This design was run with modified .lib files in place of the original ASAP7 PDK's. Gate delays, capacitances and power were changed (see the excerpt below), so these are not the results of the original ASAP7. The PDK's .lef, .gds and wire RC files are unchanged.

$ cat config.mk
export PLATFORM = asap7
export DESIGN_NAME = jtmikie_psgseq
export DESIGN_NICKNAME = d
export VERILOG_FILES = /design/src/rtl/jtmikie_psgseq_pkg.sv /design/src/rtl/jtmikie_psgseq_fifo.sv /design/src/rtl/jtmikie_psgseq.sv
export SDC_FILE = /design/constraint.sdc
export NUM_CORES = 1
export LEC_CHECK = 0
export BC_NLDM_LIB_FILES = /design/modified/asap7sc7p5t_AO_RVT_FF_nldm_211120.lib /design/modified/asap7sc7p5t_INVBUF_RVT_FF_nldm_220122.lib /design/modified/asap7sc7p5t_OA_RVT_FF_nldm_211120.lib /design/modified/asap7sc7p5t_SIMPLE_RVT_FF_nldm_211120.lib /design/modified/asap7sc7p5t_SEQ_RVT_FF_nldm_220123.lib
export BUFFER_PORTS_ARGS = -buffer_cell BUFx2_ASAP7_75t_R
export CORE_ASPECT_RATIO = 1.1
export CORE_UTILIZATION = 60
export CORNER = BC
export CTS_BUF_LIST = BUFx16f_ASAP7_75t_R
export CTS_CLUSTER_DIAMETER = 25
export DETAILED_ROUTE_END_ITERATION = 16
export PLACE_DENSITY = 0.88
export SLEW_MARGIN = 10
export SYNTH_ARGS = -nofsm -noshare
export SYNTH_HDL_FRONTEND = slang
export SYNTH_SLANG_ARGS = --single-unit
$ cat constraint.sdc
# times in ps, capacitances in fF
create_clock -name clk -period 350 [get_ports clk]
set_input_delay 17.5 -clock clk [delete_from_list [all_inputs] [get_ports clk]]
set_output_delay 17.5 -clock clk [all_outputs]
set_load 0.5 [all_outputs]
$ cat src/rtl/jtmikie_psgseq_pkg.sv
// Shared definitions for the Mikie PSG write sequencer: FSM states, target
// select codes and the FIFO entry layout {sel, data}.
package jtmikie_psgseq_pkg;

   typedef enum logic [1:0] {
      ST_IDLE   = 2'd0,
      ST_LOAD   = 2'd1,
      ST_ISSUE  = 2'd2,
      ST_SETTLE = 2'd3
   } state_t;

   localparam logic SEL_PSG1 = 1'b0;
   localparam logic SEL_PSG2 = 1'b1;

   localparam int ENTRY_W = 9;
   localparam int TCNT_W  = 6;

   typedef struct packed {
      logic       sel;
      logic [7:0] data;
   } entry_t;

endpackage

$ cat src/rtl/jtmikie_psgseq_fifo.sv
// DEPTH x 9 register FIFO. A push while full is accepted only when a pop
// happens in the same cycle; otherwise it is dropped and flagged.
module jtmikie_psgseq_fifo
   import jtmikie_psgseq_pkg::*;
#(
   parameter int DEPTH = 4
) (
   input  logic               clk,
   input  logic               rst_n,
   input  logic               push,
   input  logic               pop,
   input  logic [ENTRY_W-1:0] din,
   output logic [ENTRY_W-1:0] dout,
   output logic               full,
   output logic               empty,
   output logic               drop
);

   localparam int AW = $clog2(DEPTH);

   logic [ENTRY_W-1:0] mem [DEPTH];
   logic [AW-1:0]      wr_ptr;
   logic [AW-1:0]      rd_ptr;
   logic [AW:0]        count;
   logic               do_push;
   logic               do_pop;

   assign empty   = (count == '0);
   assign full    = (count == (AW+1)'(DEPTH));
   assign do_pop  = pop & ~empty;
   assign do_push = push & (~full | do_pop);
   assign drop    = push & full & ~do_pop;
   assign dout    = mem[rd_ptr];

   // NOTE: storage has no reset; the count alone defines what is valid, and
   // leaving the array unreset lets it map onto plain registers or LUT RAM.
   always_ff @(posedge clk) begin
      if (do_push) mem[wr_ptr] <= din;
   end

   // NOTE: non-blocking assignments keep every register update in this block
   // based on pre-edge values, independent of statement order.
   always_ff @(posedge clk or negedge rst_n) begin
      if (!rst_n) begin
         wr_ptr <= '0;
         rd_ptr <= '0;
         count  <= '0;
      end else begin
         if (do_push) wr_ptr <= wr_ptr + AW'(1);
         if (do_pop)  rd_ptr <= rd_ptr + AW'(1);
         case ({do_push, do_pop})
            2'b10:   count <= count + (AW+1)'(1);
            2'b01:   count <= count - (AW+1)'(1);
            default: count <= count;
         endcase
      end
   end

endmodule

$ cat src/rtl/jtmikie_psgseq.sv
// PSG write sequencer: buffers Z80 writes and replays them to one of two
// SN76489-style PSGs sharing a data latch, honouring each chip's cen/ready.
module jtmikie_psgseq
   import jtmikie_psgseq_pkg::*;
#(
   parameter int DEPTH = 4,
   parameter int TOUT  = 63
) (
   input  logic       clk,
   input  logic       rst_n,
   input  logic       cen1,
   input  logic       cen2,
   input  logic       wr,
   input  logic       wr_sel,
   input  logic [7:0] wr_data,
   output logic       full,
   output logic       busy,
   output logic [7:0] psg_data,
   output logic       psg1_cs,
   output logic       psg2_cs,
   input  logic       rdy1,
   input  logic       rdy2,
   input  logic       clr,
   output logic       ovf,
   output logic       tmo
);

   localparam logic [TCNT_W-1:0] TOUT_LAST = TCNT_W'(TOUT - 1);

   state_t              state;
   state_t              state_nx;
   logic                tgt;
   logic [TCNT_W-1:0]   tcnt;
   logic                tcnt_clr;
   logic                t_cen;
   logic                t_rdy;
   logic                expire;
   logic                pop;
   logic                tmo_set;
   logic                ovf_set;
   logic                fifo_empty;
   entry_t              head;
   entry_t              push_entry;

   assign push_entry = '{sel: wr_sel, data: wr_data};

   jtmikie_psgseq_fifo #(
      .DEPTH (DEPTH)
   ) u_fifo (
      .clk   (clk),
      .rst_n (rst_n),
      .push  (wr),
      .pop   (pop),
      .din   (push_entry),
      .dout  (head),
      .full  (full),
      .empty (fifo_empty),
      .drop  (ovf_set)
   );

   assign t_cen  = (tgt == SEL_PSG2) ? cen2 : cen1;
   assign t_rdy  = (tgt == SEL_PSG2) ? rdy2 : rdy1;
   // Tick TOUT lands on the cen edge where the counter already shows TOUT-1.
   assign expire = t_cen && (tcnt == TOUT_LAST);
   assign busy   = !fifo_empty || (state != ST_IDLE);

   // NOTE: every output of this block is defaulted first so no path through
   // the case leaves a signal unassigned, which would infer a latch.
   always_comb begin
      state_nx = state;
      pop      = 1'b0;
      tmo_set  = 1'b0;
      tcnt_clr = 1'b0;
      case (state)
         ST_IDLE: begin
            if (!fifo_empty) begin
               pop      = 1'b1;
               state_nx = ST_LOAD;
            end
         end
         ST_LOAD: begin
            state_nx = ST_ISSUE;
            tcnt_clr = 1'b1;
         end
         ST_ISSUE: begin
            if (t_cen && t_rdy) begin
               state_nx = ST_SETTLE;
               tcnt_clr = 1'b1;
            end else if (expire) begin
               state_nx = ST_IDLE;
               tmo_set  = 1'b1;
            end
         end
         ST_SETTLE: begin
            // Any cen seen here is already later than the take cen.
            if (t_cen && t_rdy) begin
               state_nx = ST_IDLE;
            end else if (expire) begin
               state_nx = ST_IDLE;
               tmo_set  = 1'b1;
            end
         end
         default: state_nx = ST_IDLE;
      endcase
   end

   always_ff @(posedge clk or negedge rst_n) begin
      if (!rst_n) begin
         state <= ST_IDLE;
         tcnt  <= '0;
      end else begin
         state <= state_nx;
         if (tcnt_clr)   tcnt <= '0;
         else if (t_cen) tcnt <= tcnt + TCNT_W'(1);
      end
   end

   // The shared latch and the target only move on the pop edge.
   always_ff @(posedge clk or negedge rst_n) begin
      if (!rst_n) begin
         psg_data <= 8'h00;
         tgt      <= SEL_PSG1;
      end else if (pop) begin
         psg_data <= head.data;
         tgt      <= head.sel;
      end
   end

   // Strobes are registered from the next state so they are glitch-free and
   // mutually exclusive by construction of the single target register.
   always_ff @(posedge clk or negedge rst_n) begin
      if (!rst_n) begin
         psg1_cs <= 1'b0;
         psg2_cs <= 1'b0;
      end else begin
         psg1_cs <= (state_nx == ST_ISSUE) && (tgt == SEL_PSG1);
         psg2_cs <= (state_nx == ST_ISSUE) && (tgt == SEL_PSG2);
      end
   end

   always_ff @(posedge clk or negedge rst_n) begin
      if (!rst_n) begin
         ovf <= 1'b0;
         tmo <= 1'b0;
      end else begin
         if (ovf_set)  ovf <= 1'b1;
         else if (clr) ovf <= 1'b0;
         if (tmo_set)  tmo <= 1'b1;
         else if (clr) tmo <= 1'b0;
      end
   end

endmodule

$ cat asap7_excerpts/config.mk
# From asap7/config.mk (excerpt)
# A value set with ?= is a default, which the design's own settings replace.
export DONT_USE_CELLS          = *x1p*_ASAP7* *xp*_ASAP7*
export DONT_USE_CELLS          += SDF* ICG*
export IO_PLACER_H             ?= M4
export IO_PLACER_V             ?= M5
export PLACE_DENSITY ?= 0.60
export MIN_ROUTING_LAYER       ?= M2
export MIN_CLK_ROUTING_LAYER   ?= M4
export MAX_ROUTING_LAYER       ?= M7
$ cat asap7_excerpts/tech.lef
# From asap7/lef/asap7_tech_1x_201209.lef (excerpt)
LAYER M2
  TYPE ROUTING ;
  DIRECTION HORIZONTAL ;
  WIDTH 0.018 ;
  PITCH 0.045 0.036 ;
END M2
LAYER M3
  TYPE ROUTING ;
  DIRECTION VERTICAL ;
  PITCH 0.036 ;
  WIDTH 0.018 ;
END M3
LAYER M4
  TYPE ROUTING ;
  DIRECTION HORIZONTAL ;
  PITCH 0.048 ;
  WIDTH 0.024 ;
END M4
LAYER M5
  TYPE ROUTING ;
  DIRECTION VERTICAL ;
  PITCH 0.048 ;
  WIDTH 0.024 ;
END M5
LAYER M6
  TYPE ROUTING ;
  DIRECTION HORIZONTAL ;
  PITCH 0.064 ;
  WIDTH 0.032 ;
END M6
LAYER M7
  TYPE ROUTING ;
  DIRECTION VERTICAL ;
  PITCH 0.064 ;
  WIDTH 0.032 ;
  TYPE ROUTING ;
  DIRECTION VERTICAL ;
END M7
# From asap7/lef/asap7sc7p5t_28_R_1x_220121a.lef (excerpt)
SITE asap7sc7p5t
  CLASS CORE ;
  SIZE 0.054 BY 0.270 ;
END asap7sc7p5t
$ cat asap7_excerpts/setRC.tcl
# From asap7/setRC.tcl (excerpt)
# Resistance in kohm and capacitance in fF, per um of wire. Final timing uses extracted values instead.
set_layer_rc -layer M2 -resistance 4.62311E-02 -capacitance 1.84542E-01
set_layer_rc -layer M3 -resistance 3.63251E-02 -capacitance 1.53955E-01
set_layer_rc -layer M4 -resistance 2.03083E-02 -capacitance 1.89434E-01
set_layer_rc -layer M5 -resistance 1.93005E-02 -capacitance 1.71593E-01
set_layer_rc -layer M6 -resistance 1.18619E-02 -capacitance 1.76146E-01
set_layer_rc -layer M7 -resistance 1.25311E-02 -capacitance 1.47030E-01
set_wire_rc -signal -resistance 3.23151E-02 -capacitance 1.73323E-01
set_wire_rc -clock -resistance 5.13971E-02 -capacitance 1.44549E-01
$ cat asap7_excerpts/modified/cells.lib
/* modified .lib: these are not the original PDK's values */
/* An excerpt, not the whole library; the values are the modified ones that the flow read. It holds,
   for a selection of cell families, the type with the most instances after synthesis of the first
   run. Some cells of the worst setup path after layout of the first run are included. Delay tables
   are given for some arcs of that path, cut to the rows and columns near its slews and loads.
   Further tables are examples, with their first few index points only. Units and nominal
   conditions, the same in each file, are given once. Other cells, attributes and tables are
   omitted. */
/* /design/modified/asap7sc7p5t_AO_RVT_FF_nldm_211120.lib (modified) */
library (asap7sc7p5t_AO_RVT_FF_nldm_211120) {
  delay_model : table_lookup;
  capacitive_load_unit (1,ff);
  leakage_power_unit : "1pW";
  time_unit : "1ps";
  voltage_unit : "1V";
  nom_voltage : 0.77;
  lu_table_template (delay_template_7x7_x1) {
    variable_1 : input_net_transition;
    variable_2 : total_output_net_capacitance;
  }
  power_lut_template (power_template_7x7_x1) {
    variable_1 : input_transition_time;
    variable_2 : total_output_net_capacitance;
  }
  cell (AO21x1_ASAP7_75t_R) {
    area : 0.08748;
    leakage_power () {
      value : 78.7345;
    }
    pin (Y) {
      direction : output;
      function : "(A1 * A2) + (B)";
      timing () {
        related_pin : "A1";
        timing_sense : positive_unate;
        timing_type : combinational;
        cell_rise (delay_template_7x7_x1) {
          index_1 ("5, 10, 20");
          index_2 ("0.72, 1.44");
          values ( \
            "11.5672, 13.7011", \
            "12.3908, 14.5282", \
            "13.7545, 15.9309" \
          );
        }
      }
      internal_power () {
        related_pin : "B";
        when : "(!A1 * !A2)";
        rise_power (power_template_7x7_x1) {
          index_1 ("5, 10");
          index_2 ("0.72, 1.44, 2.88");
          values ( \
            "0.133282, 0.139553, 0.14499", \
            "0.126883, 0.132042, 0.13767" \
          );
        }
      }
    }
    pin (A1) {
      direction : input;
      capacitance : 0.477406;
    }
    pin (A2) {
      direction : input;
      capacitance : 0.488313;
    }
    pin (B) {
      direction : input;
      capacitance : 0.488537;
    }
  }
}
/* /design/modified/asap7sc7p5t_INVBUF_RVT_FF_nldm_220122.lib (modified) */
library (asap7sc7p5t_INVBUF_RVT_FF_nldm_211120) {
  lu_table_template (delay_template_7x7_x1) {
    variable_1 : input_net_transition;
    variable_2 : total_output_net_capacitance;
  }
  cell (BUFx2_ASAP7_75t_R) {
    area : 0.0729;
    leakage_power () {
      value : 121.77;
    }
    pin (Y) {
      direction : output;
      function : "A";
      timing () {
        related_pin : "A";
        timing_sense : positive_unate;
        timing_type : combinational;
        cell_rise (delay_template_7x7_x1) {
          index_1 ("5, 10, 20");
          index_2 ("1.44, 2.88, 5.76");
          values ( \
            "12.9613, 15.2973, 19.4394", \
            "14.5188, 16.8487, 20.9934", \
            "17.2788, 19.5942, 23.7283" \
          );
        }
      }
    }
    pin (A) {
      direction : input;
      capacitance : 0.55396;
    }
  }
  cell (INVx1_ASAP7_75t_R) {
    area : 0.04374;
    leakage_power () {
      value : 31.6377;
    }
    pin (Y) {
      direction : output;
      function : "!A";
      timing () {
        related_pin : "A";
        timing_sense : negative_unate;
        timing_type : combinational;
        cell_rise (delay_template_7x7_x1) {
          index_1 ("5, 10, 20");
          index_2 ("0.72, 1.44, 2.88");
          values ( \
            "4.89066, 6.75026, 10.3917", \
            "6.28242, 8.33379, 11.9588", \
            "8.25202, 10.9769, 15.2706" \
          );
        }
      }
    }
    pin (A) {
      direction : input;
      capacitance : 0.581159;
    }
  }
}
/* /design/modified/asap7sc7p5t_OA_RVT_FF_nldm_211120.lib (modified) */
library (asap7sc7p5t_OA_RVT_FF_nldm_211120) {
  lu_table_template (delay_template_7x7_x1) {
    variable_1 : input_net_transition;
    variable_2 : total_output_net_capacitance;
  }
  cell (OA21x2_ASAP7_75t_R) {
    area : 0.10206;
    leakage_power () {
      value : 162.198;
    }
    pin (Y) {
      direction : output;
      function : "(A1 * B) + (A2 * B)";
      timing () {
        related_pin : "A2";
        timing_sense : positive_unate;
        timing_type : combinational;
        cell_rise (delay_template_7x7_x1) {
          index_1 ("80, 160");
          index_2 ("1.44, 2.88");
          values ( \
            "37.2252, 40.7384", \
            "45.3843, 49.2083" \
          );
        }
      }
    }
    pin (A1) {
      direction : input;
      capacitance : 0.500869;
    }
    pin (A2) {
      direction : input;
      capacitance : 0.525277;
    }
    pin (B) {
      direction : input;
      capacitance : 0.51542;
    }
  }
  cell (OA31x2_ASAP7_75t_R) {
    area : 0.2187;
    pin (Y) {
      direction : output;
      function : "(A1 * B1) + (A2 * B1) + (A3 * B1)";
      timing () {
        related_pin : "A2";
        timing_sense : positive_unate;
        timing_type : combinational;
        cell_rise (delay_template_7x7_x1) {
          index_1 ("20, 40");
          index_2 ("5.76, 11.52, 23.04");
          values ( \
            "41.2327, 52.0744, 72.6413", \
            "47.9176, 58.7126, 79.2951" \
          );
        }
      }
    }
    pin (A1) {
      direction : input;
      capacitance : 0.791256;
    }
    pin (A2) {
      direction : input;
      capacitance : 0.794744;
    }
    pin (A3) {
      direction : input;
      capacitance : 0.938539;
    }
    pin (B1) {
      direction : input;
      capacitance : 0.450493;
    }
  }
}
/* /design/modified/asap7sc7p5t_SIMPLE_RVT_FF_nldm_211120.lib (modified) */
library (asap7sc7p5t_SIMPLE_RVT_FF_nldm_250407) {
  lu_table_template (delay_template_7x7) {
    variable_1 : input_net_transition;
    variable_2 : total_output_net_capacitance;
  }
  power_lut_template (power_template_7x7) {
    variable_1 : input_transition_time;
    variable_2 : total_output_net_capacitance;
  }
  cell (AND2x2_ASAP7_75t_R) {
    area : 0.08748;
    cell_leakage_power : 112.409;
    leakage_power () {
      value : 112.409;
    }
    pin (Y) {
      direction : output;
      function : "(A * B)";
    }
    pin (A) {
      direction : input;
      capacitance : 0.463732;
    }
    pin (B) {
      direction : input;
      capacitance : 0.473149;
    }
  }
  cell (AND3x1_ASAP7_75t_R) {
    area : 0.08748;
    pin (Y) {
      direction : output;
      function : "(A * B * C)";
      timing () {
        related_pin : "C";
        timing_sense : positive_unate;
        timing_type : combinational;
        cell_rise (delay_template_7x7) {
          index_1 ("40, 80");
          index_2 ("11.52, 23.04");
          values ( \
            "63.7537, 101.206", \
            "67.3977, 104.999" \
          );
        }
      }
    }
    pin (A) {
      direction : input;
      capacitance : 0.535724;
    }
    pin (B) {
      direction : input;
      capacitance : 0.502207;
    }
    pin (C) {
      direction : input;
      capacitance : 0.529242;
    }
  }
  cell (NAND2x1_ASAP7_75t_R) {
    area : 0.08748;
    cell_leakage_power : 133.632;
    leakage_power () {
      value : 133.632;
    }
    pin (Y) {
      direction : output;
      function : "(!A) + (!B)";
    }
    pin (A) {
      direction : input;
      capacitance : 0.895553;
    }
    pin (B) {
      direction : input;
      capacitance : 0.896856;
    }
  }
  cell (NAND2x2_ASAP7_75t_R) {
    area : 0.1458;
    pin (Y) {
      direction : output;
      function : "(!A) + (!B)";
      timing () {
        related_pin : "A";
        timing_sense : negative_unate;
        timing_type : combinational;
        cell_rise (delay_template_7x7) {
          index_1 ("20, 40, 80, 160");
          index_2 ("1.44, 2.88, 5.76");
          values ( \
            "15.1592, 18.1721, 23.271", \
            "20.308, 24.1827, 30.8317", \
            "27.8766, 32.9218, 41.6625", \
            "39.3433, 46.0385, 57.5292" \
          );
        }
      }
    }
    pin (A) {
      direction : input;
      capacitance : 1.74224;
    }
    pin (B) {
      direction : input;
      capacitance : 1.84406;
    }
  }
  cell (NOR2x1_ASAP7_75t_R) {
    area : 0.08748;
    cell_leakage_power : 83.9474;
    leakage_power () {
      value : 83.9474;
    }
    pin (Y) {
      direction : output;
      function : "(!A * !B)";
      timing () {
        related_pin : "A";
        timing_sense : negative_unate;
        timing_type : combinational;
        cell_rise (delay_template_7x7) {
          index_1 ("5, 10");
          index_2 ("0.72, 1.44");
          values ( \
            "9.06105, 11.5838", \
            "10.6886, 13.2919" \
          );
        }
      }
      internal_power () {
        related_pin : "B";
        rise_power (power_template_7x7) {
          index_1 ("5, 10");
          index_2 ("0.72, 1.44");
          values ( \
            "0.65271, 0.667794", \
            "0.635939, 0.648449" \
          );
        }
      }
    }
    pin (A) {
      direction : input;
      capacitance : 0.936918;
    }
    pin (B) {
      direction : input;
      capacitance : 0.949603;
    }
  }
  cell (OR3x1_ASAP7_75t_R) {
    area : 0.08748;
    cell_leakage_power : 121.587;
    leakage_power () {
      value : 121.587;
    }
    pin (Y) {
      direction : output;
      function : "(A) + (B) + (C)";
      timing () {
        related_pin : "A";
        timing_sense : positive_unate;
        timing_type : combinational;
        cell_rise (delay_template_7x7) {
          index_1 ("5, 10");
          index_2 ("0.72, 1.44, 2.88");
          values ( \
            "11.9826, 14.4793, 19.159", \
            "13.6706, 16.1705, 20.8591" \
          );
        }
      }
    }
    pin (A) {
      direction : input;
      capacitance : 0.490271;
    }
    pin (B) {
      direction : input;
      capacitance : 0.45989;
    }
    pin (C) {
      direction : input;
      capacitance : 0.484701;
    }
  }
  cell (TIEHIx1_ASAP7_75t_R) {
    area : 0.04374;
    cell_leakage_power : 1.31457;
    leakage_power () {
      value : 1.31457;
    }
    pin (H) {
      direction : output;
      function : "1";
    }
  }
  cell (XNOR2x2_ASAP7_75t_R) {
    area : 0.16038;
    cell_leakage_power : 328.797;
    leakage_power () {
      value : 328.797;
    }
    pin (Y) {
      direction : output;
      function : "(A * B) + (!A * !B)";
      timing () {
        related_pin : "A";
        timing_sense : non_unate;
        timing_type : combinational;
        cell_rise (delay_template_7x7) {
          index_1 ("5, 10, 20");
          index_2 ("1.44, 2.88");
          values ( \
            "14.9294, 16.5619", \
            "15.7613, 17.3977", \
            "17.2173, 18.8516" \
          );
        }
      }
    }
    pin (A) {
      direction : input;
      capacitance : 1.20129;
    }
    pin (B) {
      direction : input;
      capacitance : 1.12592;
    }
  }
}
/* /design/modified/asap7sc7p5t_SEQ_RVT_FF_nldm_220123.lib (modified) */
library (asap7sc7p5t_SEQ_RVT_FF_nldm_220123) {
  lu_table_template (delay_template_7x7) {
    variable_1 : input_net_transition;
    variable_2 : total_output_net_capacitance;
  }
  power_lut_template (passive_power_template_7x1) {
    variable_1 : input_transition_time;
  }
  cell (DFFASRHQNx1_ASAP7_75t_R) {
    area : 0.37908;
    pin (QN) {
      direction : output;
      function : "IQN";
      timing () {
        related_pin : "CLK";
        timing_sense : non_unate;
        timing_type : rising_edge;
        cell_fall (delay_template_7x7) {
          index_1 ("5, 10");
          index_2 ("5.76, 11.52, 23.04");
          values ( \
            "63.1567, 80.5568, 111.617", \
            "64.8759, 82.2753, 113.309" \
          );
        }
      }
    }
    pin (CLK) {
      direction : input;
      capacitance : 0.457868;
    }
    pin (D) {
      direction : input;
      capacitance : 0.56732;
    }
    pin (RESETN) {
      direction : input;
      capacitance : 0.730647;
    }
    pin (SETN) {
      direction : input;
      capacitance : 1.05966;
    }
    ff (IQN,IQNN) {
      clear : "!SETN";
      clocked_on : "CLK";
      next_state : "!D";
      preset : "!RESETN";
    }
  }
  cell (DFFHQNx1_ASAP7_75t_R) {
    area : 0.2916;
    leakage_power () {
      value : 179.331;
    }
    pin (QN) {
      direction : output;
      function : "IQN";
    }
    pin (CLK) {
      direction : input;
      capacitance : 0.475029;
      internal_power () {
        when : "(!D * !QN)";
        fall_power (passive_power_template_7x1) {
          index_1 ("5, 10, 20");
          values ( \
            "0.47446, 0.47063, 0.467221" \
          );
        }
      }
    }
    pin (D) {
      direction : input;
      capacitance : 0.565429;
    }
    ff (IQN,IQNN) {
      clocked_on : "CLK";
      next_state : "!D";
    }
  }
}
(results with the modified .lib)
* Yosys cells after proc, flatten, opt, wreduce, memory -nomap -nowiden
Memory sizes are Yosys's and may differ from the RTL's. A register that Yosys moved wholly into a read port is not among the register bits.
Index checks and enable logic that the tools add are counted.
** Storage, ports and cells
- Flip-flop bits (word level) :: 19
- Memory bits (writable) :: 36
- Bits of input ports :: 17
- Memories :: 1
** Memory list
- u_fifo.mem :: words 4, bits a word 9, rd ports 1, clocked after memory_dff 1, write ports 1, RTL line jtmikie_psgseq_fifo.sv:21 : logic [ENTRY_W-1:0] mem [DEPTH];
** Operators by class
- $add $sub $neg :: 5
- Eq/ne operators :: 8
- Multiplexer cells :: 22
- Bitwise gates (word level) :: 9
- Reductions and logical operators :: 15
** Operators by type and width (number)
- $mux 1 :: 13
- $mux 6 :: 2
- $reduce_bool 2->1 :: 5
- $eq 2x2->1 const B :: 4
- $mux 2 :: 4
- $pmux 2 s4 :: 1
- $add 6x1->6 const B :: 1
- $eq 6x6->1 const B :: 1
- $pmux 3 s2 :: 1
- $add 2x1->2 const B :: 2
- $and 1x1->1 :: 4
- $eq 2x1->1 const B :: 2
- $logic_and 1x1->1 :: 4
- $not 1->1 :: 4
- $add 3x1->3 const B :: 1
- $eq 3x3->1 const B :: 1
- $logic_not 3->1 :: 1
- $sub 3x1->3 const B :: 1
- $logic_not 1->1 :: 2
- $logic_not 2->1 :: 1
- $pmux 1 s2 :: 1
- $reduce_or 2->1 :: 1
- $logic_or 1x1->1 :: 1
- $or 1x1->1 :: 1

* Longest topological paths before layout
Gate-level depths: netlist of the first run.
- Word-level depth :: 8
- Depth in mapped cells :: 9
- Mapped depth without buffers :: 5

* Hierarchy
From an unflattened synthesis of the first run, not the netlist that was laid out.
** Unflattened totals
- Cell total of the unflattened synthesis :: 347
- Area total of the unflattened synthesis :: 46.539 um2
** Modules (own cells, without submodules)
- jtmikie_psgseq_fifo :: instances 1, cells an instance 239, area each 31.041 um2
- jtmikie_psgseq :: instances 1, cells an instance 108, area each 15.499 um2

* Worst setup path after synthesis of the first run
No wires, ideal clock.
- Path kind :: reg-to-reg
- From :: register u_fifo.count[1]
- To :: memory u_fifo.mem[2][8]
- Library setup time :: 7.9 ps
- Arrival time :: 215.1 ps
- Data required time :: 342.1 ps
- Setup slack :: 127.0 ps
- Cell stages (with the launch flop) :: 9
- Path buffers :: 3
- Period minus slack after synthesis :: 223.0 ps
- Path through :: DFFASRHQNx1 -> NAND2x2 -> OA31x2 -> BUFx3 -> AND3x1 -> BUFx3 -> BUFx6f -> NOR2x1 -> AO21x1
** Between the ends
- Longest elaborated chain between the ends :: 8
- Elaborated cells between the ends (all ways) :: 11
- Those cells by class :: eq/ne: 1; mux: 4; bitwise: 5; reduce/logical: 1
** Ends and longest elaborated chain
- from (decl) :: RTL line jtmikie_psgseq_fifo.sv:24 : logic [AW:0] count;
- from (signal assigned) :: RTL line jtmikie_psgseq_fifo.sv:52 : 2'b10: count <= count + (AW+1)'(1);
- from (signal assigned) :: RTL line jtmikie_psgseq_fifo.sv:53 : 2'b01: count <= count - (AW+1)'(1);
- from (signal assigned) :: RTL line jtmikie_psgseq_fifo.sv:54 : default: count <= count;
- $logic_not 3->1 :: RTL line jtmikie_psgseq_fifo.sv:28 : assign empty = (count == '0);
- $mux 1 :: RTL line jtmikie_psgseq.sv:76 : if (!fifo_empty) begin
- $mux 1 :: RTL line jtmikie_psgseq.sv:74 : case (state)
- $and 1x1->1 :: RTL line jtmikie_psgseq_fifo.sv:30 : assign do_pop = pop & ~empty;
- $or 1x1->1 (*) :: RTL line jtmikie_psgseq_fifo.sv:31 : assign do_push = push & (~full | do_pop);
- $and 1x1->1 (*) :: RTL line jtmikie_psgseq_fifo.sv:31
- $mux 1 (*) :: RTL line jtmikie_psgseq_fifo.sv:38 : if (do_push) mem[wr_ptr] <= din;
- $mux 1 (implied by the code) (*) :: RTL line jtmikie_psgseq_fifo.sv:38
- to (decl) :: RTL line jtmikie_psgseq_fifo.sv:21
Every way passes the cells marked *; elsewhere a longest branch is shown, timed or not.

* Worst setup path after layout of the first run
- From :: register u_fifo.count[0]
- To :: memory u_fifo.mem[0][2]
Same word-level chain as after synthesis.

* Cells and area after synthesis of the first run, for the excerpt's cell types
** Cells by type
- AO21x1 :: number 42, total area 3.674 um2
- DFFHQNx1 :: number 36, total area 10.498 um2
- INVx1 :: number 35, total area 1.531 um2
- NOR2x1 :: number 32, total area 2.799 um2
- DFFASRHQNx1 :: number 28, total area 10.614 um2
- NAND2x1 :: number 28, total area 2.449 um2
- OA21x2 :: number 17, total area 1.735 um2
- AND2x2 :: number 17, total area 1.487 um2
- BUFx2 :: number 17, total area 1.239 um2
- AND3x1 :: number 10, total area 0.875 um2
- XNOR2x2 :: number 9, total area 1.443 um2
- OR3x1 :: number 7, total area 0.612 um2
- OA31x2 :: number 1, total area 0.219 um2
- NAND2x2 :: number 1, total area 0.146 um2
- TIEHIx1 :: number 1, total area 0.044 um2
- types not in the excerpt (12) :: number 41, total area 4.811 um2
- all cells :: number 322, total area 44.177 um2

* Cell delays on the worst setup path of the routed design of the first run
Extracted parasitics: loads include the wires, and delays are computed at the effective capacitance, not at the whole load.
** Start of the path
- Path kind :: reg-to-reg
- Launch clock arrival :: 34.9 ps
** Arcs
- DFFASRHQNx1 :: arc CLK -> QN, transitions rise -> fall, input wire delay 0.0 ps, input transition 7.2 ps, load 7.13 fF, cell delay 67.9 ps, output arrival 102.8 ps
- NAND2x2 :: arc A -> Y, transitions fall -> rise, input wire delay 0.4 ps, input transition 54.4 ps, load 1.91 fF, cell delay 24.4 ps, output arrival 127.6 ps
- OA31x2 :: arc A2 -> Y, transitions rise -> rise, input wire delay 0.1 ps, input transition 25.2 ps, load 9.08 fF, cell delay 48.5 ps, output arrival 176.2 ps
- AND3x1 :: arc C -> Y, transitions rise -> rise, input wire delay 1.6 ps, input transition 45.3 ps, load 15.04 fF, cell delay 73.2 ps, output arrival 251.0 ps
- OA21x2 :: arc A2 -> Y, transitions rise -> rise, input wire delay 5.0 ps, input transition 122.4 ps, load 0.61 fF, cell delay 39.4 ps, output arrival 295.5 ps
** At the end point
- Arrival time :: 295.5 ps
- Data required time :: 372.6 ps
- Setup slack :: 77.1 ps

(results with the modified .lib)
==> flow_results.org, run 1 <==
** Outcome
- Outcome :: finished clean

** Global route
- Via count of the first global-routing pass :: 2678
- GR Util All Layers :: 8.54%
- Global-route wire length before repair :: 1.21 mm
- Global routing used 2.76% of the available M4 tracks.
- Entering global routing, the biggest net connects 29 pins.
- After global routing, the most crowded layer is M2.
- Global Route M2 Usage :: 18.4%
- M3 Track Usage GR :: 17.6%
- Overall overflow remaining after global route :: 0

** Detailed routing
- Routed length on M4 :: 71 um
- The detailed router put a total of 281 um of wire on M2.
- Overall via count from detail_route :: 2948
- After detailed routing, the number of remaining DRC violations is 0.
- Total M3 wirelength after detailed routing :: 368 um
- Detailed-routing iteration count for the pre-antenna-repair pass :: 4
- The detail route stage leaves a number of antenna-violating nets equal to 0.
- Summed over all layers, the routed wires come to 742 um.
- For this block, the initial DRC count from the detailed router was around 100.
- After detailed routing, the average wire length per cell comes to about 1.6 um.
- Dividing the detail-routed via count by the number of cells gives roughly 6.5.

** Layout
- The repair_antennas step left the layout with diodes totalling 0.
- Final non-filler cell area :: 51.9 um^2
- Fill cells in the final layout number 370.
- In the final layout, the share of cells above drive strength 1 is between 20 and 30%.
- Relative area change from synthesis to final layout :: 17.4%
- # nets final :: 398
- Leaving out fill and tap cells, the most frequent cells in the layout are AO21x1_ASAP7_75t_R (42), BUFx2_ASAP7_75t_R (42), INVx1_ASAP7_75t_R (39).

** Logic synthesis
- Cell area after synthesis :: 44.2 um^2
- FF+latch count, synth :: 64
- Sequential fraction of the synthesis area :: between 40% and 50%
- Mean Syn Cell Area :: 0.137 um^2
- For this run, the number of Yosys warnings is 1.
- Counting every instance in the synthesized netlist gives 322.
- Cell variety after synth :: 27

** Critical path
- Critical Path AT :: 296 ps
- Critical-path cell with the highest stage delay :: AND3x1_ASAP7_75t_R
- For flop-to-flop paths, the worst setup slack is between 70 and 80 ps.
- Delay of the slowest critical-path stage :: between 70 and 80 ps
- R2R Path Start :: u_fifo.count[0]
- The critical path goes through NAND2x2 > OA31x2 > AND3x1 > OA21x2.
- Of all nets on the critical path, the largest fanout is 18.
- At the worst endpoint, the required time is 373 ps.
- Startpoint type of the worst setup path :: flip-flop
- The endpoint identified for the worst register-to-register timing path is u_fifo.mem[0][2].
- Path depth of the worst reg2reg path :: 4
- Path type of the worst setup path :: flip-flop to flip-flop
- Endpoint type of the worst setup path :: flip-flop

** Floorplan
- The die is 11.0 um tall.
- Placeable core area :: 72.7 um^2
- Starting density of the core :: 60.8%
- I/O pin count :: 31
- The floorplan step defined a die boundary enclosing 112 um^2.
- In this run the core area contains 33 standard-cell rows.
- The floorplan step set the die width to 10.2 um.

** Clocking
- Inserted Clock Buffers :: 9
- The number of gates resized after CTS was 0.
- Reg clk slew, reported paths :: 8 ps
- In this run the clock root is driven by a BUFx16f_ASAP7_75t_R.
- For this design, the sink count on the clock tree is 64.
- Clock latency of the later-clocked register in the worst-skew pair :: 36 ps
- Setup bufs post-CTS :: 0
- After clock tree synthesis, the flow added hold-fix buffers numbering 12.
- The clock passes through at most 2 buffers.
- CTS tree :: built
- The H-tree generated during clock tree synthesis spans 3 levels.

** Hold path
- Worst Hold Class :: input port to asynchronous set/reset pin

** Placed design
- Buffers on Ports :: 30
- Total half-perimeter wirelength after legalization and detailed placement :: 495 um
- Summing all placed instances gives a cell area of about 48 um^2.
- Routability-driven placement finished with a final weighted congestion of 0.527.

** STA
- Clock skew on the completed layout was measured at 2.53 ps.
- Worst slew pin tran :: 127 ps
- Remaining max-slew budget at the tightest pin :: 60.5%
- After routing, the total negative slack on setup checks comes to 0 ps.
- After layout, the worst path uses 78.0% of the clock period.
- Setup repair after global routing left no endpoint under its margin.
- Upper clock frequency limit :: 3.66 GHz
- Max-slew violation count :: 0
- Setup Viol. Count Final :: 0
- Final hold violations :: 0
- Min Clock Period, post-route :: roughly 270 ps

** Pwr
- Across the VDD grid, the largest voltage drop is 6.81 mV.
- Summed over all cells, the static leakage comes to 38.2 nW.
- Total power density per cell area :: 25400 nW/um^2

** Flow run
- # Max-Cap Violations :: 0
## layer usage
metal,vias up,part of all wire (%)
M1,1141,-
M6,0,0
M4,23,9.6
M2,1601,38
M7,-,0
M5,0,2.8
M3,183,50
## cells by family (layout without fill, tap and decap cells)
| family | count (synthesis) | after routing | synth area share, % |
|---|---|---|---|
| AOI/OAI and AO/OA | 82 | 82 | 18.9 |
| DFF | 64 | 64 | 47.8 |
| buffers and inverters | 57 | 94 | 7.52 |
| xor gates and xnor gates | 9 | 9 | 3.27 |
| other | 1 | 28 | 0.0990 |
| and+or+nand+nor | 109 | 109 | 22.4 |
## flip-flops by register name, indices dropped and copies added, names as in the netlist, 2 cells and up
register,count
u_fifo.mem,36
psg_data,8
tcnt,6
u_fifo.count,3
state,2
u_fifo.rd_ptr,2
u_fifo.wr_ptr,2
## power breakdown
group / switching (mW) / internal, mW
clock network: 0.115 / 0.257
logic: 0.230 / 0.293
registers: 0.102 / 0.319
total: 0.446 / 0.870
## synth_stat cells
library cell	number	share of area, %
BUFx2_ASAP7_75t_R	17	2.8
OR3x1_ASAP7_75t_R	7	1.4
OA21x2_ASAP7_75t_R	17	3.9
BUFx6f_ASAP7_75t_R	2	0.66
TIEHIx1_ASAP7_75t_R	1	0.099
XNOR2x2_ASAP7_75t_R	9	3.3
OR2x2_ASAP7_75t_R	2	0.40
AND3x1_ASAP7_75t_R	10	2.0
DFFASRHQNx1_ASAP7_75t_R	28	24
AND4x1_ASAP7_75t_R	5	1.2
AOI21x1_ASAP7_75t_R	4	1.1
AND3x2_ASAP7_75t_R	2	0.46
OR4x1_ASAP7_75t_R	3	0.69
AND2x2_ASAP7_75t_R	17	3.4
OAI21x1_ASAP7_75t_R	6	1.6
NOR2x1_ASAP7_75t_R	32	6.3
BUFx3_ASAP7_75t_R	3	0.59
AO21x1_ASAP7_75t_R	42	8.3
OA211x2_ASAP7_75t_R	4	1.1
NAND2x2_ASAP7_75t_R	1	0.33
NAND3x1_ASAP7_75t_R	2	0.73
NAND2x1_ASAP7_75t_R	28	5.5
OA31x2_ASAP7_75t_R	1	0.50
AO32x1_ASAP7_75t_R	2	0.53
DFFHQNx1_ASAP7_75t_R	36	24
INVx1_ASAP7_75t_R	35	3.5
AO221x1_ASAP7_75t_R	6	2.0
## worst max-delay path, delay by kind of cell (launching register included)
family             cells  cell delay, ps
and+or+nand+nor        2              98
AOI/OAI and AO/OA      2              88
DFF                    1              68
## stage by stage
| step | setup WS, ps | total power [mW] | std cells | utilization, % | hold WS (ps) |
|---|---|---|---|---|---|
| finish | 77.1 | 1.32 | 452 | 71.4 | 1.91 |
| global route | 71.9 | 1.36 | 452 | 71.4 | 1.83 |
| CTS | 81.7 | 1.32 | 452 | 71.4 | 1.89 |
| detailed placement | 80.3 | 0.939 | 424 | 65.7 | 27.6 |
| global placement | 85.5 | 0.928 | 424 | 65.7 | 27.0 |
| floorplan | 127 | 0.895 | 349 | - | -1.43 |
## cell type report
| type | instances | area, um^2 | share of cell area (%) |
|---|---|---|---|
| well taps | 66 | 1.92 | 3.71 |
| repair buffers | 43 | 3.15 | 6.07 |
| clock inverters | 7 | 0.350 | 0.675 |
| flip-flops and latches | 64 | 21.1 | 40.7 |
| clock buffers | 9 | 2.89 | 5.56 |
| multi-input cells | 200 | 19.7 | 38.0 |
| inverters | 35 | 1.53 | 2.95 |
| tie cells | 28 | 1.22 | 2.36 |
## how the worst max path moves through the flow
stage,cells past startpoint,end,startpoint
2_1_floorplan,8,u_fifo.mem[2][8],u_fifo.count[1]
3_3_place_gp,4,u_fifo.mem[0][2],u_fifo.count[0]
3_5_place_dp,4,u_fifo.mem[0][2],u_fifo.count[0]
4_1_cts,4,u_fifo.mem[0][2],u_fifo.count[0]
5_1_grt,4,u_fifo.mem[0][2],u_fifo.count[0]
6_report,4,u_fifo.mem[0][2],u_fifo.count[0]
No activity file was read; power rests on OpenSTA's default activity.
==> run 2, diff against run 1 <==
- ABC_AREA: default -> 1
- CORE_UTILIZATION: 60 -> 54
- PLACE_DENSITY: 0.88 -> 0.84
- clock period: 350 -> 240 ps (I/O delays scaled with it)
(results with the modified .lib)
==> run 2 against run 1 <==
  * Via count grew 7.4%
  * Synthesized cell count grew 20%
  * Final area grew 14%
  * Global-route usage shrank 0.95 points
  * Critical path type unchanged
  * Largest cell class is now multi-input combinational cells
==> flow_results.org, run 2 <==
** Layout
- Non-Filler Instances :: 545 (+21%)
- Largest register by flop count :: u_fifo.mem
- Post-Route Utilization :: 65.1% (-6.3 points)
- The count of nets after finishing was 483 (+21%).
- Commonest non-fill, non-tap cell in the layout :: INVx1_ASAP7_75t_R
- The number of fillers in the final layout came to 478 (+29%).
- The share of layout cells above drive strength 1 is 22.7% (-5.3 points).
- Compared with the post-synthesis result, the final layout area differs by 18.3%.
- The number of flip-flops in the largest register is 36 (unchanged).
- Most frequent cells in the layout :: INVx1_ASAP7_75t_R (88), AOI21x1_ASAP7_75t_R (72), BUFx2_ASAP7_75t_R (45)
- # diodes :: 0 (unchanged)
- Final non-filler cell area :: 59.3 um^2 (+14%)
- Biggest regs :: u_fifo.mem x36, psg_data x8, tcnt x6

** Critical path
- Worst Path Max Fanout :: 17 (-1)
- R2R Path Start :: u_fifo.count[0]
- The worst register-to-register path ends at u_fifo.mem[1][0].
- Endpoint type of the worst setup path :: flip-flop
- Data required time at the worst endpoint :: 262 ps (-110 ps)
- Flop-to-flop setup slack :: 21 ps (-56 ps)
- Critical Path AT :: 241 ps (-54 ps)
- Startpoint type of the worst setup path :: flip-flop
- Path type of the worst setup path :: flip-flop to flip-flop
- Path depth of the worst reg2reg path :: 6 (+2)

** STA
- Upper clock frequency limit :: 4.57 GHz (+25%)
- Unrepaired setup endpoints after global routing :: no
- The clock period minus final worst setup slack was 219 ps (-54.1 ps).
- Final hold violations :: 0 (unchanged)
- The share of the clock period used by the worst path is 91.2% (+13 points).
- Worst slew pin tran :: 78.9 ps (-47.6 ps)
- The total count of max-transition violations in the final report was 0 (unchanged).
- The smallest setup slack after layout was 21.1 ps (-55.9 ps).
- Final hold slack :: 1.89 ps (-0.0217 ps)
- The post-route setup TNS came to 0 ps (unchanged).
- The tightest slew margin relative to the limit came to 75.3% (+15 points).
- Final setup skew :: 3.78 ps (+1.25 ps)
- The final setup violation count is 0 (unchanged).

** Placed design
- Final Wtd Congestion :: 0.506 (-4.0%)
- Placement Cell Area :: 55.0 um^2 (+15%)
- Placement-stage worst setup slack :: 24.1 ps (-56.3 ps)
- Placed cell count :: 514 (+21%)
- Total half-perimeter wirelength after legalization and detailed placement :: 575 um (+16%)
- Buffers on Ports :: 30 (unchanged)

** Outcome
- Outcome :: finished clean

** Floorplan
- Starting density of the core :: 55.0% (-5.8 points)
- Floorplan row count :: 37 (+12%)
- The placeable core area was 91.2 um^2 (+25%).
- I/O pin count :: 31 (unchanged)
- Die Height :: 12.1 um (+10%)
- Die width :: 11.2 um (+9.9%)
- Total Die Area :: 135 um^2 (+21%)

** Clocking
- The number of buffers added by the clock tree synthesis step is 9 (unchanged).
- CTS tree :: built
- Deepest clock path buffer count :: 2 (unchanged)
- Root buffer cell :: BUFx16f_ASAP7_75t_R
- The number of clock sinks seen by CTS was 64 (unchanged).
- Clock latency of the later-clocked register in the worst-skew pair :: 37 ps (about the same)
- The clock transition at the registers of the reported paths was 8 ps (about the same).
- Post-cts sizing count :: 0 (unchanged)
- Setup bufs post-CTS :: 0 (unchanged)
- Number of H-tree levels :: 3 (unchanged)
- Hold buffer count at cts :: 14 (+2)

** Logic synthesis
- The synthesized design spends more area on one cell type than any other, namely DFFASRHQNx1_ASAP7_75t_R.
- Number of warnings reported in the yosys synthesis log :: 1 (unchanged)
- Cell variety after synth :: 24 (-11%)
- The average instance area after synthesis is 0.130 um^2 (-5.6%).
- Among all cell types in the netlist, the one instantiated most often is INVx1_ASAP7_75t_R.
- Area contributors post-synth :: DFFASRHQNx1_ASAP7_75t_R (21%), DFFHQNx1_ASAP7_75t_R (21%), AOI21x1_ASAP7_75t_R (17%)
- The area share of the largest cell type after synthesis was 21.2% (-2.9 points).
- For this run, the leading register cell type out of synthesis is DFFHQNx1_ASAP7_75t_R.
- Cell area after synthesis :: 50.1 um^2 (+14%)
- The share of flip-flops with an asynchronous set or reset came to 43.8% (unchanged).
- The number of storage elements in the synthesis netlist was 64 (unchanged).
- Count of mapped cells out of synthesis :: 387 (+20%)
- Sequential fraction of the synthesis area :: 42.1% (-5.7 points)
- Most numerous cell types in the synthesized netlist :: INVx1_ASAP7_75t_R (85), AOI21x1_ASAP7_75t_R (72), NOR2x1_ASAP7_75t_R (40), DFFHQNx1_ASAP7_75t_R (36), NAND2x1_ASAP7_75t_R (35)

** Detailed routing
- The number of nets still failing antenna checks after routing came to 0 (unchanged).
- Drc violations :: 0 (unchanged)
- Drt total wl :: 749 um (+0.94%)
- Overall via count from detail_route :: 3165 (+7.4%)
- Detailed-routing iteration count for the pre-antenna-repair pass :: 2 (-2)
- The iteration-0 DRC count of the detailed router is 60 (-42%).
- The per-cell via count in the routed design came to 5.81 (-11%).
- The detail-routed net length per standard cell was 1.37 um (-16%).

** Global route
- The residual overflow from global routing was 0 (unchanged).
- The number of global-route vias before repair came to 3041 (+14%).
- The global-route wire length before repair came to 1.33 mm (+10%).
- GR Util All Layers :: 7.59% (-0.95 points)
- The largest net degree at the start of global routing is 29 (unchanged).

** Hold path
- The worst hold path was traced through 5 stages.
- The worst hold path terminates at ovf.
- Worst Hold Class :: input port to flip-flop
- The worst hold path begins at clr.

** Pwr
- Overall power after layout :: 2.22 mW (+69%)
- The total power density per cell area was 37400 nW/um^2 (+47%).
- Worst VDD drop :: 9.54 mV (+40%)
- The leakage power is 40.7 nW (+6.5%).

** Flow run
- The max-capacitance violation count was 0 (unchanged).
[run 2: layer usage]
metal | wire [um] | global-route usage, % | part of all wire [%]
M6 | 0 | 0 | 0
M3 | 400 | 16.3 | 53
M4 | 50 | 2.83 | 6.7
M2 | 275 | 15.3 | 37
M5 | 23 | 2.52 | 3.1
M7 | 0 | 0 | 0
[run 2: kinds of logic after synthesis]
logic type                share of synthesized area, %
other                                           0.0872
xor gates and xnor gates                          2.56
buffers and inverters                             11.0
DFF                                               42.1
and+or+nand+nor                                   17.6
AOI/OAI and AO/OA                                 26.7
[run 2: layout make-up]
cell class / count / area [um^2] / share of cell area, %
Clock buffer: 9 / 2.89 / 4.86
Clock inverter: 7 / 0.394 / 0.663
Inverter: 88 / 3.89 / 6.56
Multi-Input combinational cell: 220 / 23.5 / 39.5
Sequential cell: 64 / 21.1 / 35.6
Tap cell: 74 / 2.16 / 3.64
Tie cell: 28 / 1.22 / 2.06
Timing Repair Buffer: 55 / 4.21 / 7.10
[run 2: worst max-delay path, stage by stage, from the launching register on]
cell and delay, ps:
DFFASRHQNx1_ASAP7_75t_R 57, NAND2x2_ASAP7_75t_R 26, NOR2x2_ASAP7_75t_R 15, AOI21x1_ASAP7_75t_R 16, AND2x2_ASAP7_75t_R 49, NOR2x1_ASAP7_75t_R 21
AOI21x1_ASAP7_75t_R 11
[run 2: report_power, final]
part | internal, mW | total, mW | switching (mW)
combinational | 0.488 | 1.08 | 0.592
clock | 0.376 | 0.545 | 0.169
sequential | 0.480 | 0.596 | 0.116
[run 2: worst max path at each step]
stage / startpoint / endpoint / depth (start not counted)
detailed placement: tgt / tcnt[2] / 7
finish: u_fifo.count[0] / u_fifo.mem[1][0] / 6
global route: u_fifo.count[0] / u_fifo.mem[1][1] / 6
global placement: tgt / tcnt[2] / 7
floorplan: state[1] / u_fifo.mem[0][0] / 7
CTS: tgt / tcnt[2] / 7
==> run 3, diff against run 2 <==
- BUFFER_PORTS_ARGS: -buffer_cell BUFx2_ASAP7_75t_R -> default
- CORE_UTILIZATION: 54 -> 57
- CTS_CLUSTER_SIZE: default -> 24
- DONT_BUFFER_PORTS: default -> 1
(results with the modified .lib)
==> run 3 against run 2 <==
  * Utilization is 2.6 points higher
  * Clock skew hardly changed
  * Via count about the same
  * Fmax down 2.0%
  * Critical endpoint is now u_fifo.mem[1][7]
  * Largest cell class unchanged
  * Largest power group unchanged
==> flow_results.org, run 3 (same netlist as run 2, synthesis figures left out) <==
** Outcome
- Outcome :: finished clean

** Detailed routing
- Drt total wl :: 762 um (+1.7%)
- The detail-routed net length per standard cell is 1.43 um (+4.0%).
- The iteration-0 DRC count of the detailed router is 33 (-45%).
- The total via count after detailed routing was 3162 (-0.095%).
- Drc violations :: 0 (unchanged)
- The number of nets still failing antenna checks after routing came to 0 (unchanged).
- Detailed-routing iteration count for the pre-antenna-repair pass :: 2 (unchanged)
- The per-cell via count in the routed design was 5.93 (+2.2%).

** Floorplan
- The row count is 36 (-2.7%).
- The height of the die came to 11.8 um (-2.2%).
- Die width :: 10.9 um (-2.2%)
- Placeable core area :: 86.6 um^2 (-5.0%)
- The initial core utilization came to 57.9% (+2.9 points).
- I/O pin count :: 31 (unchanged)
- Total Die Area :: 130 um^2 (-4.4%)

** STA
- The final hold violation count came to 0 (unchanged).
- Upper clock frequency limit :: 4.48 GHz (-2.0%)
- Final worst slack :: 16.7 ps (-4.45 ps)
- The final setup violation count was 0 (unchanged).
- Remaining max-slew budget at the tightest pin :: 82.1% (+6.8 points)
- Final hold slack :: 0.793 ps (-1.10 ps)
- Setup TNS after final layout :: 0 ps (unchanged)
- The clock period minus final worst setup slack is 223 ps (+4.45 ps).
- Setup repair after global routing left no endpoint under its margin.
- Final period utilization :: 93.1% (+1.9 points)
- The actual transition at the worst max-transition pin was 57.3 ps (-21.6 ps).
- Final setup skew :: 3.74 ps (-0.0384 ps)
- Max-slew violation count :: 0 (unchanged)

** Critical path
- The critical path in this run is classified as flip-flop to flip-flop.
- Critical-path cell with the highest stage delay :: DFFASRHQNx1_ASAP7_75t_R
- Endpoint type of the worst setup path :: flip-flop
- Critical Path AT :: 249 ps (+8 ps)
- R2R Path Start :: u_fifo.count[0]
- Endpoint of the worst-slack reg-to-reg timing path :: u_fifo.mem[1][7]
- The kind of cell with the highest combined delay along the critical path is simple AND/OR/NAND/NOR gates.
- The largest stage delay on the critical path came to 56 ps (about the same).
- The number of buffers and inverters on the critical path is 2 (+2).
- The worst reg2reg path depth is 8 (+2).
- The biggest fanout along the worst timing path is 14 (-3).
- Critical Path, Cell by Cell :: NAND2x2 > NOR2x2 > AOI21x1 > AND2x2 > BUFx6f > NOR2x2 > AOI21x1 > BUFx2
- Flop-to-flop setup slack :: 17 ps (-4 ps)
- Startpoint type of the worst setup path :: flip-flop
- The critical path required time is 265 ps (+3 ps).

** Layout
- Biggest regs :: u_fifo.mem x36, psg_data x8, tcnt x6
- The area growth from synthesis to layout is 17.0%.
- Largest register by flop count :: u_fifo.mem
- Flip-flop count of the largest register after layout :: 36 (unchanged)
- Leaving out fill and tap cells, the most frequent cells in the layout are INVx1_ASAP7_75t_R (88), AOI21x1_ASAP7_75t_R (72), NOR2x1_ASAP7_75t_R (40).
- Share of layout cells above drive strength 1 :: 21.0% (-1.7 points)
- The count of nets after finishing was 473 (-2.1%).
- Final non-filler cell area :: 58.6 um^2 (-1.2%)
- The library cell used most frequently in the layout, excluding fill and tap cells, is INVx1_ASAP7_75t_R.
- # diodes :: 0 (unchanged)

** Global route
- GR Util All Layers :: 7.85% (+0.26 points)
- The number of global-route vias before repair came to 3075 (+1.1%).
- The largest net degree at the start of global routing is 29 (unchanged).
- The residual overflow from global routing was 0 (unchanged).
- The global-route wire length before repair came to 1.32 mm (-0.68%).

** Clocking
- Setup bufs post-CTS :: 0 (unchanged)
- Clock latency of the later-clocked register in the worst-skew pair :: 37 ps (about the same)
- The cell sitting at the root of the clock tree is a BUFx16f_ASAP7_75t_R.
- Num Clock Sinks :: 64 (unchanged)
- The H-tree depth was 3 (unchanged).
- CTS tree :: built
- The clock transition at the registers of the reported paths came to 8 ps (about the same).
- Post-cts sizing count :: 0 (unchanged)
- The number of buffers added by the clock tree synthesis step came to 9 (unchanged).
- The maximum number of buffers from clock root to sink came to 2 (unchanged).

** Pwr
- Worst VDD drop :: 9.95 mV (+4.4%)
- Total power density per cell area :: 37400 nW/um^2 (about the same)
- Leakage Power :: 40.5 nW (-0.46%)

** Flow run
- The max-capacitance violation count came to 0 (unchanged).

** Hold path
- The hold-critical path depth was 4 (-1).
- In this run the most critical hold path is launched from wr_data[1].
- The worst hold path terminates at u_fifo.mem[2][1].
- The tightest min-delay check is of the input port to flip-flop type.

** Placed design
- Placement-stage worst setup slack :: 21.7 ps (-2.39 ps)
- The final estimated routing congestion in global placement is 0.516 (+2.1%).
- Buffers on Ports :: 0 (-100%)
- Placement Cell Area :: 52.8 um^2 (-4.0%)
- The post-DP HPWL is 561 um (-2.4%).
[run 3: changes by cell type in the layout (fill, tap and decap cells not counted), sizes merged]
cell  delta
BUF     -10
[run 3: layer usage]
metal,routed length [um],track usage [%],vias up
M7,0,0,-
M4,57,1.94,25
M5,25,3.01,0
M6,0,0,0
M1,-,-,1302
M2,271,15.9,1716
M3,408,17.3,119
[run 3: metrics by stage]
step	instances	utilization, %	power (mW)
floorplan	414	-	1.55
global placement	481	60.9	1.61
detailed placement	481	60.9	1.63
CTS	533	67.7	2.21
global route	533	67.7	2.29
finish	533	67.7	2.20
[run 3: worst max-delay path by stage]
stage                     slack [ps]  cells after the start          endpoint             from
after global placement            25                      7           tcnt[2]              tgt
after detailed placement          22                      7  u_fifo.mem[2][0]  u_fifo.count[0]
after global routing               9                      8  u_fifo.mem[1][7]  u_fifo.count[0]
final                             17                      8  u_fifo.mem[1][7]  u_fifo.count[0]
after CTS                         20                      8  u_fifo.mem[1][7]  u_fifo.count[0]
after floorplan                   34                      7  u_fifo.mem[0][0]         state[1]
[run 3: worst min-delay path, stage by stage]
cell                 delay (ps)
BUFx2_ASAP7_75t_R            10
INVx1_ASAP7_75t_R             4
BUFx2_ASAP7_75t_R            16
AOI21x1_ASAP7_75t_R           7
[run 3: power breakdown]
group / leakage, nW / internal, mW / switching [mW] / total (mW)
logic: 26.1 / 0.468 / 0.588 / 1.06
registers: 10.1 / 0.480 / 0.116 / 0.596
clock network: 4.30 / 0.375 / 0.168 / 0.544
[run 3: final cells by class]
type / count / area, um^2
tie cells: 28 / 1.22
inverters: 88 / 3.89
multi-input cells: 220 / 23.5
clock buffers: 9 / 2.89
clock inverters: 7 / 0.379
flip-flops and latches: 64 / 21.1
well taps: 72 / 2.10
repair buffers: 45 / 3.59
fillers: 444 / 28.0
[run 3: repair_timing]
item	4_1_cts	5_1_grt
setup endpoints to repair	0	0
hold endpoints to repair	69	0
hold buffers	36	0
